--- src/rtl/i2c_slave_rx.sv ---
// Receive-only I2C slave: synchronizes SCL/SDA, detects START/STOP, shifts in
// bytes MSB first, and drives the ACK bit from the consumer's ack_in decision.
module i2c_slave_rx #(
  parameter int SYNC_STAGES = 2
) (
  input  logic       clk,
  input  logic       rst,
  input  logic       scl_in,
  input  logic       sda_in,
  output logic       sda_out,
  output logic [7:0] byte_out,
  output logic       valid_out,
  output logic       start_out,
  output logic       stop_out,
  input  logic       ack_in
);

  typedef enum logic [1:0] {IDLE, RX, ACK, ACK_HOLD} state_e;

  logic [SYNC_STAGES-1:0] scl_sync_q, scl_sync_d;
  logic [SYNC_STAGES-1:0] sda_sync_q, sda_sync_d;
  logic                   scl_hist_q, scl_hist_d;
  logic                   sda_hist_q, sda_hist_d;
  state_e                 state_q, state_d;
  logic [2:0]             bit_cnt_q, bit_cnt_d;
  logic [7:0]             shift_q, shift_d;
  logic [7:0]             byte_q, byte_d;
  logic                   valid_q, valid_d;
  logic                   start_q, start_d;
  logic                   stop_q, stop_d;
  logic                   sda_out_q, sda_out_d;

  logic scl_s, sda_s;
  logic scl_rise, scl_fall, start_det, stop_det;

  assign scl_s = scl_sync_q[SYNC_STAGES-1];
  assign sda_s = sda_sync_q[SYNC_STAGES-1];

  assign scl_rise = scl_s & ~scl_hist_q;
  assign scl_fall = ~scl_s & scl_hist_q;
  // While we pull SDA low ourselves, its edges are not bus conditions.
  assign start_det = sda_out_q & scl_s & sda_hist_q & ~sda_s;
  assign stop_det  = sda_out_q & scl_s & ~sda_hist_q & sda_s;

  always_comb begin
    // NOTE: every signal gets a default before any branch, so no path can
    // leave one unassigned and infer a latch.
    scl_sync_d = {scl_sync_q[SYNC_STAGES-2:0], scl_in};
    sda_sync_d = {sda_sync_q[SYNC_STAGES-2:0], sda_in};
    scl_hist_d = scl_s;
    sda_hist_d = sda_s;
    state_d    = state_q;
    bit_cnt_d  = bit_cnt_q;
    shift_d    = shift_q;
    byte_d     = byte_q;
    valid_d    = 1'b0;
    start_d    = 1'b0;
    stop_d     = 1'b0;
    sda_out_d  = sda_out_q;

    if (start_det) begin
      start_d   = 1'b1;
      bit_cnt_d = 3'd0;
      shift_d   = 8'h00;
      state_d   = RX;
      sda_out_d = 1'b1;
    end else if (stop_det) begin
      stop_d    = 1'b1;
      bit_cnt_d = 3'd0;
      state_d   = IDLE;
      sda_out_d = 1'b1;
    end else begin
      case (state_q)
        IDLE: begin
          sda_out_d = 1'b1;
        end
        RX: begin
          if (scl_rise) begin
            shift_d = {shift_q[6:0], sda_s};
            if (bit_cnt_q == 3'd7) begin
              byte_d    = {shift_q[6:0], sda_s};
              valid_d   = 1'b1;
              bit_cnt_d = 3'd0;
              state_d   = ACK;
            end else begin
              bit_cnt_d = bit_cnt_q + 3'd1;
            end
          end
        end
        ACK: begin
          if (scl_fall) begin
            if (ack_in) begin
              sda_out_d = 1'b0;
              state_d   = ACK_HOLD;
            end else begin
              state_d = IDLE;
            end
          end
        end
        ACK_HOLD: begin
          if (scl_fall) begin
            sda_out_d = 1'b1;
            state_d   = RX;
          end
        end
        default: begin
          state_d   = IDLE;
          sda_out_d = 1'b1;
        end
      endcase
    end
  end

  // Synchronizers reset to 1 so a released bus looks idle after reset.
  always_ff @(posedge clk or posedge rst) begin
    if (rst) begin
      scl_sync_q <= '1;
      sda_sync_q <= '1;
      scl_hist_q <= 1'b1;
      sda_hist_q <= 1'b1;
      state_q    <= IDLE;
      bit_cnt_q  <= 3'd0;
      shift_q    <= 8'h00;
      byte_q     <= 8'h00;
      valid_q    <= 1'b0;
      start_q    <= 1'b0;
      stop_q     <= 1'b0;
      sda_out_q  <= 1'b1;
    end else begin
      // NOTE: non-blocking assignments so every flop samples the values from
      // before this edge, independent of statement order.
      scl_sync_q <= scl_sync_d;
      sda_sync_q <= sda_sync_d;
      scl_hist_q <= scl_hist_d;
      sda_hist_q <= sda_hist_d;
      state_q    <= state_d;
      bit_cnt_q  <= bit_cnt_d;
      shift_q    <= shift_d;
      byte_q     <= byte_d;
      valid_q    <= valid_d;
      start_q    <= start_d;
      stop_q     <= stop_d;
      sda_out_q  <= sda_out_d;
    end
  end

  assign sda_out   = sda_out_q;
  assign byte_out  = byte_q;
  assign valid_out = valid_q;
  assign start_out = start_q;
  assign stop_out  = stop_q;

endmodule

--- config.mk ---
export PLATFORM = ihp-sg13g2
export DESIGN_NAME = i2c_slave_rx
export DESIGN_NICKNAME = d
export VERILOG_FILES = /design/src/rtl/i2c_slave_rx.sv
export SDC_FILE = /design/constraint.sdc
export NUM_CORES = 1
export LEC_CHECK = 0
export ABC_CLOCK_PERIOD_IN_PS = 1000
export BUFFER_PORTS_ARGS = -buffer_cell sg13g2_buf_2
export CORE_UTILIZATION = 50
export DETAILED_ROUTE_END_ITERATION = 16
export GPL_TIMING_DRIVEN = 1
export PLACE_DENSITY = 0.76
export REMOVE_ABC_BUFFERS = 1
export SYNTH_ARGS = -nofsm -noshare
export SYNTH_HDL_FRONTEND = slang
export SYNTH_SLANG_ARGS = --single-unit
export TNS_END_PERCENT = 20
--- constraint.sdc ---
create_clock -name clk -period 1 [get_ports clk]
set_input_delay 0.15 -clock clk [delete_from_list [all_inputs] [get_ports clk]]
set_output_delay 0.15 -clock clk [all_outputs]
set_load 0.03 [all_outputs]
==> impl_metrics.json, run 1 <==
{
  "outcome": "complete, but fails checks",
  "violations": "setup timing",
  "ff2ff_path_depth": 5,
  "numClockSinks": 30,
  "power.share.clock_pct": 15.4,
  "track_usage_pct": 4.87,
  "maxSlewViolCount": 0,
  "final_cell_mix": "31 x buf_2, 28 x dfrbpq_1, 16 x inv_1, 16 x buf_1",
  "fmax_mhz": 995,
  "dr.pass1.iters": 4,
  "power.density_nw_per_um2": 1020,
  "setup_slack_ns": -0.00486,
  "drt_iter0_markers": 49,
  "p_int_mw": 2.23,
  "pwr-share-seq_pct": 70.1,
  "initial_utilization_pct": 52.6,
  "vias": 864,
  "path_cells": "nor2b_2 > nand4_1 > or2_1 > buf_2 > mux2_1",
  "wl_um": 3370,
  "p_comb_share_pct": 14.5,
  "rsz0062_at_grt": "yes",
  "pin_count": 17,
  "coreArea_um2": 4260,
  "n_antenna_cell": 0,
  "clkLatencyLatePin_ns": 0.23,
  "worst-path-stages": 5,
  "setup_viol_count_final": 2,
  "synth_flop_cell": "dfrbpq_1",
  "netlist-cell-type-count": 22,
  "hpwl_um": 2420,
  "nets": 164,
  "clk_pin_slew_worst_paths_ns": 0.05,
  "cts_tree": "built",
  "htreeDepth": 3,
  "fin_util_pct": 63.8,
  "globalplace.congestion": 0.461,
  "vdd_drop_max_mv": 8.71,
  "layout_min_cycle_time_ns": 1.00,
  "drv_fanout": 0,
  "maxCapViolations": 0,
  "slowest_delay_ns": 0.19,
  "synth.avg_cell_area_um2": 20.9,
  "crit_type": "reg -> reg",
  "cts_buffers": 9,
  "wl_per_cell_um": 21.2,
  "drive_gt1_share_pct": 23.9,
  "end_kind": "register",
  "p_switching_mw": 0.530,
  "core.rowCount": 17,
  "root_buffer": "buf_2",
  "synth.cell_area_um2": 2240,
  "worst_hold_path.num_cells": 3,
  "grt_pass1_vias": 871,
  "skew_ns": 0.00610,
  "worst_pin_slew_ns": 0.193,
  "cts_buffer_depth": 2,
  "critPathSlowestCell": "dfrbpq_1",
  "timing.final.crit_share_pct": 100,
  "die_w_um": 102,
  "die_y_um": 102,
  "hold_slack_ns": 0.148,
  "swShare_pct": 19.2,
  "p_leak_nw": 113,
  "timing.critical_path.buf_inv": 1,
  "grt_max_degree": 9,
  "hold_path.class": "in -> reg",
  "antenna_left": 0,
  "hold_viol_final": 0,
  "route.metal4.wl_um": 115,
  "antenna_found_initial": 0,
  "grt_first_pass_wirelength_um": 5260,
  "path_delay_family": "simple AND/OR/NAND/NOR gates",
  "overflow": 0,
  "worstPathRequired_ns": 1.11,
  "avgViaCountPerCell": 5.43,
  "arrival_ns": 1.11,
  "port_buffers": 16,
  "seq_area_frac_synth_pct": 65.6,
  "taps": 0,
  "synth_cells": 107,
  "critPathMaxFanout": 5,
  "slew_headroom_pct": 92.3,
  "drt-metal2-wl_um": 1900,
  "wl_metal3_um": 1360,
  "worst_setup_path_start_kind": "register",
  "die-area_um2": 10400,
  "synthToLayoutAreaGrowth_pct": 21.2,
  "drcViolationCount": 0,
  "layout_commonest_cell": "buf_2",
  "yosysWarnings": 1,
  "ys_ff_latch": 30
}
kinds of logic after synthesis:
| group | synth area share, % |
|---|---|
| xor+xnor | 1.94 |
| compound gates | 9.71 |
| flops | 65.6 |
| simple gates | 12.3 |
| buf+inv | 4.78 |
| mux | 5.67 |
tightest hold or removal path: stages:
cell and delay, ns:
buf_2 0.06, a221oi_1 0.10, nor2b_1 0.04
state kept, by name, summed over array words and instances (netlist names):
register	count
shift_q	7
bit_cnt_q	3
sda_out	1
scl_hist_q	1
stop_out	1
state_q	2
sda_sync_q	2
scl_sync_q	2
start_out	1
valid_out	1
sda_hist_q	1
byte_out	8
through the flow:
stage	setup WS, ns	instance area [um^2]	TNS [ns]	instances	total power, mW
2_1_floorplan	-0.200	2210	-1.55	105	2.19
3_3_place_gp	0.0389	2510	0	137	2.30
3_5_place_dp	0.00765	2510	0	137	2.32
4_1_cts	0.00161	2620	0	149	2.75
5_1_grt	-0.0810	2720	-0.795	159	2.89
6_report	-0.00486	2720	-0.00855	159	2.76
cells in the mapped netlist, types with 2 or more instances:
cell type	number	share of area, %
nor2b_1	2	0.81
and2_1	3	1.2
a21oi_1	2	0.81
nor2_1	5	1.6
or2_1	3	1.2
nand2_1	4	1.3
nor2b_2	2	1.1
mux2_1	7	5.7
dfrbpq_1	30	66
nand4_1	2	0.97
a22oi_1	3	1.5
inv_1	14	3.4
nand2b_1	2	0.81
o21ai_1	7	2.8
nor3_1	7	2.8
a21o_1	7	4.0
xor2_1	2	1.3
power by group through the flow:
| stage | Sequential, mW | Clock (mW) | Combinational (mW) |
|---|---|---|---|
| after floorplan | 1.95 | 0 | 0.231 |
| after global placement | 1.95 | 0 | 0.353 |
| after detailed placement | 1.96 | 0 | 0.366 |
| after CTS | 1.93 | 0.439 | 0.375 |
| after global routing | 1.95 | 0.493 | 0.444 |
| final | 1.94 | 0.425 | 0.400 |
worst paths after layout:
check | slack, ns | to | startpoint
hold / removal | 0.15 | sda_out | ack_in
setup / recovery | -0.005 | byte_out[3] | state_q[0]
hold reg to reg | 0.20 | sda_sync_q[1] | sda_sync_q[0]
min in group asynchronous | 0.23 | bit_cnt_q[1] | rst
setup reg to reg | -0.005 | byte_out[3] | state_q[0]
max in group asynchronous | 0.54 | scl_sync_q[1] | rst
area by class of cell:
| cell class | count | area (um^2) |
|---|---|---|
| clock buffers | 9 | 81.6 |
| fillers | 209 | 1540 |
| clock inverters | 2 | 10.9 |
| multi-input cells | 61 | 664 |
| repair buffers | 43 | 410 |
| flip-flops and latches | 30 | 1470 |
| inverters | 14 | 76.2 |
layer usage:
metal   vias to the layer above  GRT usage, %  share of wire, %
Metal5                        -             0                 0
Metal2                      358          13.3                56
Metal3                       18          7.06                40
Metal1                      488             -                 -
Metal4                        0             0               3.4
repair_timing:
item | CTS | global route
endpoints found under the setup margin | 10 | 15
setup buffers | 1 | 8
hold endpoints to repair | 0 | 2
hold buffers | 0 | 2
gates cloned | 0 | 0
pin swaps | 2 | 1
resized for setup | 0 | 3
Power figures use the tool's default switching activity.
==> run 2, diff against run 1 <==
ABC_CLOCK_PERIOD_IN_PS = 1220   (was 1000)
CORE_UTILIZATION = 55   (was 50)
PLACE_DENSITY = 0.8   (was 0.76)
RECOVER_POWER = 100   (was default)
clock period = 1.22 ns   (was 1 ns; I/O delays follow)
==> impl_metrics.json, run 2 (synthesized netlist as in run 1, its figures left out) <==
{
  "nets": 146,
  "grt_max_degree": 9,
  "largest_register_ffs": 8,
  "drt-metal2-wl_um": 1590,
  "htreeDepth": 3,
  "pin_count": 17,
  "port_buffers": 16,
  "tns_ns": 0,
  "die_w_um": 98.8,
  "fmax_mhz": 882,
  "postCtsHoldBufs": 0,
  "route.metal4.wl_um": 136,
  "drt_iter0_markers": 58,
  "final_cell_mix": "30 x dfrbpq_1, 20 x buf_1, 16 x inv_1, 14 x buf_2",
  "clkLatencyLatePin_ns": 0.22,
  "power.density_nw_per_um2": 885,
  "postLayoutCellArea_um2": 2490,
  "layout_commonest_cell": "dfrbpq_1",
  "vdd_drop_max_mv": 7.32,
  "maxCapViolations": 0,
  "cts_setup_buffers": 0,
  "track_usage_pct": 5.32,
  "post_cts_resized": 0,
  "skew_ns": 0.00636,
  "arrival_ns": 1.23,
  "outcome": "completed",
  "globalplace.congestion": 0.455,
  "p_switching_mw": 0.422,
  "root_buffer": "buf_2",
  "drive_gt1_share_pct": 11.3,
  "end_kind": "register",
  "hold_path.class": "in -> reg",
  "avgViaCountPerCell": 6.05,
  "initial_utilization_pct": 58.5,
  "die-area_um2": 9770,
  "vias": 853,
  "wl_per_cell_um": 22.5,
  "power.share.clock_pct": 15.8,
  "slew_headroom_pct": 89.1,
  "power_mw": 2.21,
  "core.rowCount": 16,
  "crit_type": "reg -> reg",
  "wl_metal3_um": 1450,
  "maxSlewViolCount": 0,
  "drcViolationCount": 0,
  "synthToLayoutAreaGrowth_pct": 11.3,
  "rsz0062_at_grt": "no",
  "swShare_pct": 19.1,
  "die_y_um": 98.8,
  "antenna_found_initial": 0,
  "worst_setup_path_start_kind": "register",
  "wl_um": 3180,
  "route.top_layer_used": "Metal4",
  "worst_pin_slew_ns": 0.273,
  "clk_pin_slew_worst_paths_ns": 0.05,
  "taps": 0,
  "p_leak_nw": 94.2,
  "critPathMaxFanout": 8,
  "grt_pass1_vias": 869,
  "p_comb_share_pct": 11.9,
  "drv_fanout": 0,
  "hpwl_um": 2410,
  "grt_first_pass_wirelength_um": 5290,
  "place_area_um2": 2420,
  "dr.pass1.iters": 4,
  "numClockSinks": 30,
  "antenna_left": 0,
  "cts_buffer_depth": 2,
  "p_int_mw": 1.78,
  "n_antenna_cell": 0,
  "overflow": 0,
  "coreArea_um2": 3830,
  "layout_min_cycle_time_ns": 1.13,
  "setup_viol_count_final": 0,
  "hold_viol_final": 0,
  "pwr-share-seq_pct": 72.3,
  "cts_buffers": 9,
  "worstPathRequired_ns": 1.31,
  "cts_tree": "built",
  "timing.final.crit_share_pct": 92.9
}
[run 2: changes by cell type in the layout (fill, tap and decap cells not counted), sizes merged]
cell         previous run  this run
dlygate4sd3             2         0
buf                    50        34
[run 2: critical path: stages (launching register included)]
cell,delay [ns]
dfrbpq_1,0.23
nor2b_2,0.18
nand4_1,0.15
or2_1,0.15
buf_2,0.14
mux2_1,0.16
[run 2: cell type report]
cell class                      count  area [um^2]
Multi-Input combinational cell     61          664
Sequential cell                    30         1470
Timing Repair Buffer               25          191
Inverter                           14         76.2
Fill cell                         193         1340
Clock buffer                        9         81.6
Clock inverter                      2         10.9
[run 2: power groups by stage]
stage	Clock, mW	Sequential, mW	Combinational [mW]
2_1_floorplan	0	1.60	0.190
3_3_place_gp	0	1.61	0.256
3_5_place_dp	0	1.62	0.264
4_1_cts	0.366	1.60	0.269
5_1_grt	0.417	1.60	0.293
6_report	0.348	1.60	0.263
[run 2: metrics by stage]
step                      utilization, %  cells  worst slack [ns]  hold slack, ns
final                               65.1    141            0.0864          0.0644
after global routing                65.1    141           0.00867          0.0248
after CTS                           65.6    141            0.0923          0.0499
after detailed placement            63.2    130             0.101           0.187
after global placement              63.2    130             0.171           0.184
after floorplan                        -    105            0.0195           0.184
[run 2: worst paths after layout]
| kind | cells after the start | start | slack [ns] | endpoint |
|---|---|---|---|---|
| max | 5 | state_q[0] | 0.09 | byte_out[2] |
| min | 2 | sda_in | 0.06 | sda_sync_q[0] |
| max reg2reg | 5 | state_q[0] | 0.09 | byte_out[2] |
| min reg2reg | 0 | scl_sync_q[0] | 0.20 | scl_sync_q[1] |
| max in group asynchronous | 3 | rst | 0.63 | byte_out[2] |
| min in group asynchronous | 2 | rst | 0.29 | sda_sync_q[0] |
[run 2: per-layer routing]
layer	track usage, %	vias to the layer above
Metal4	0	0
Metal2	13.7	382
Metal3	8.28	24
Metal5	0	-
Metal1	-	447
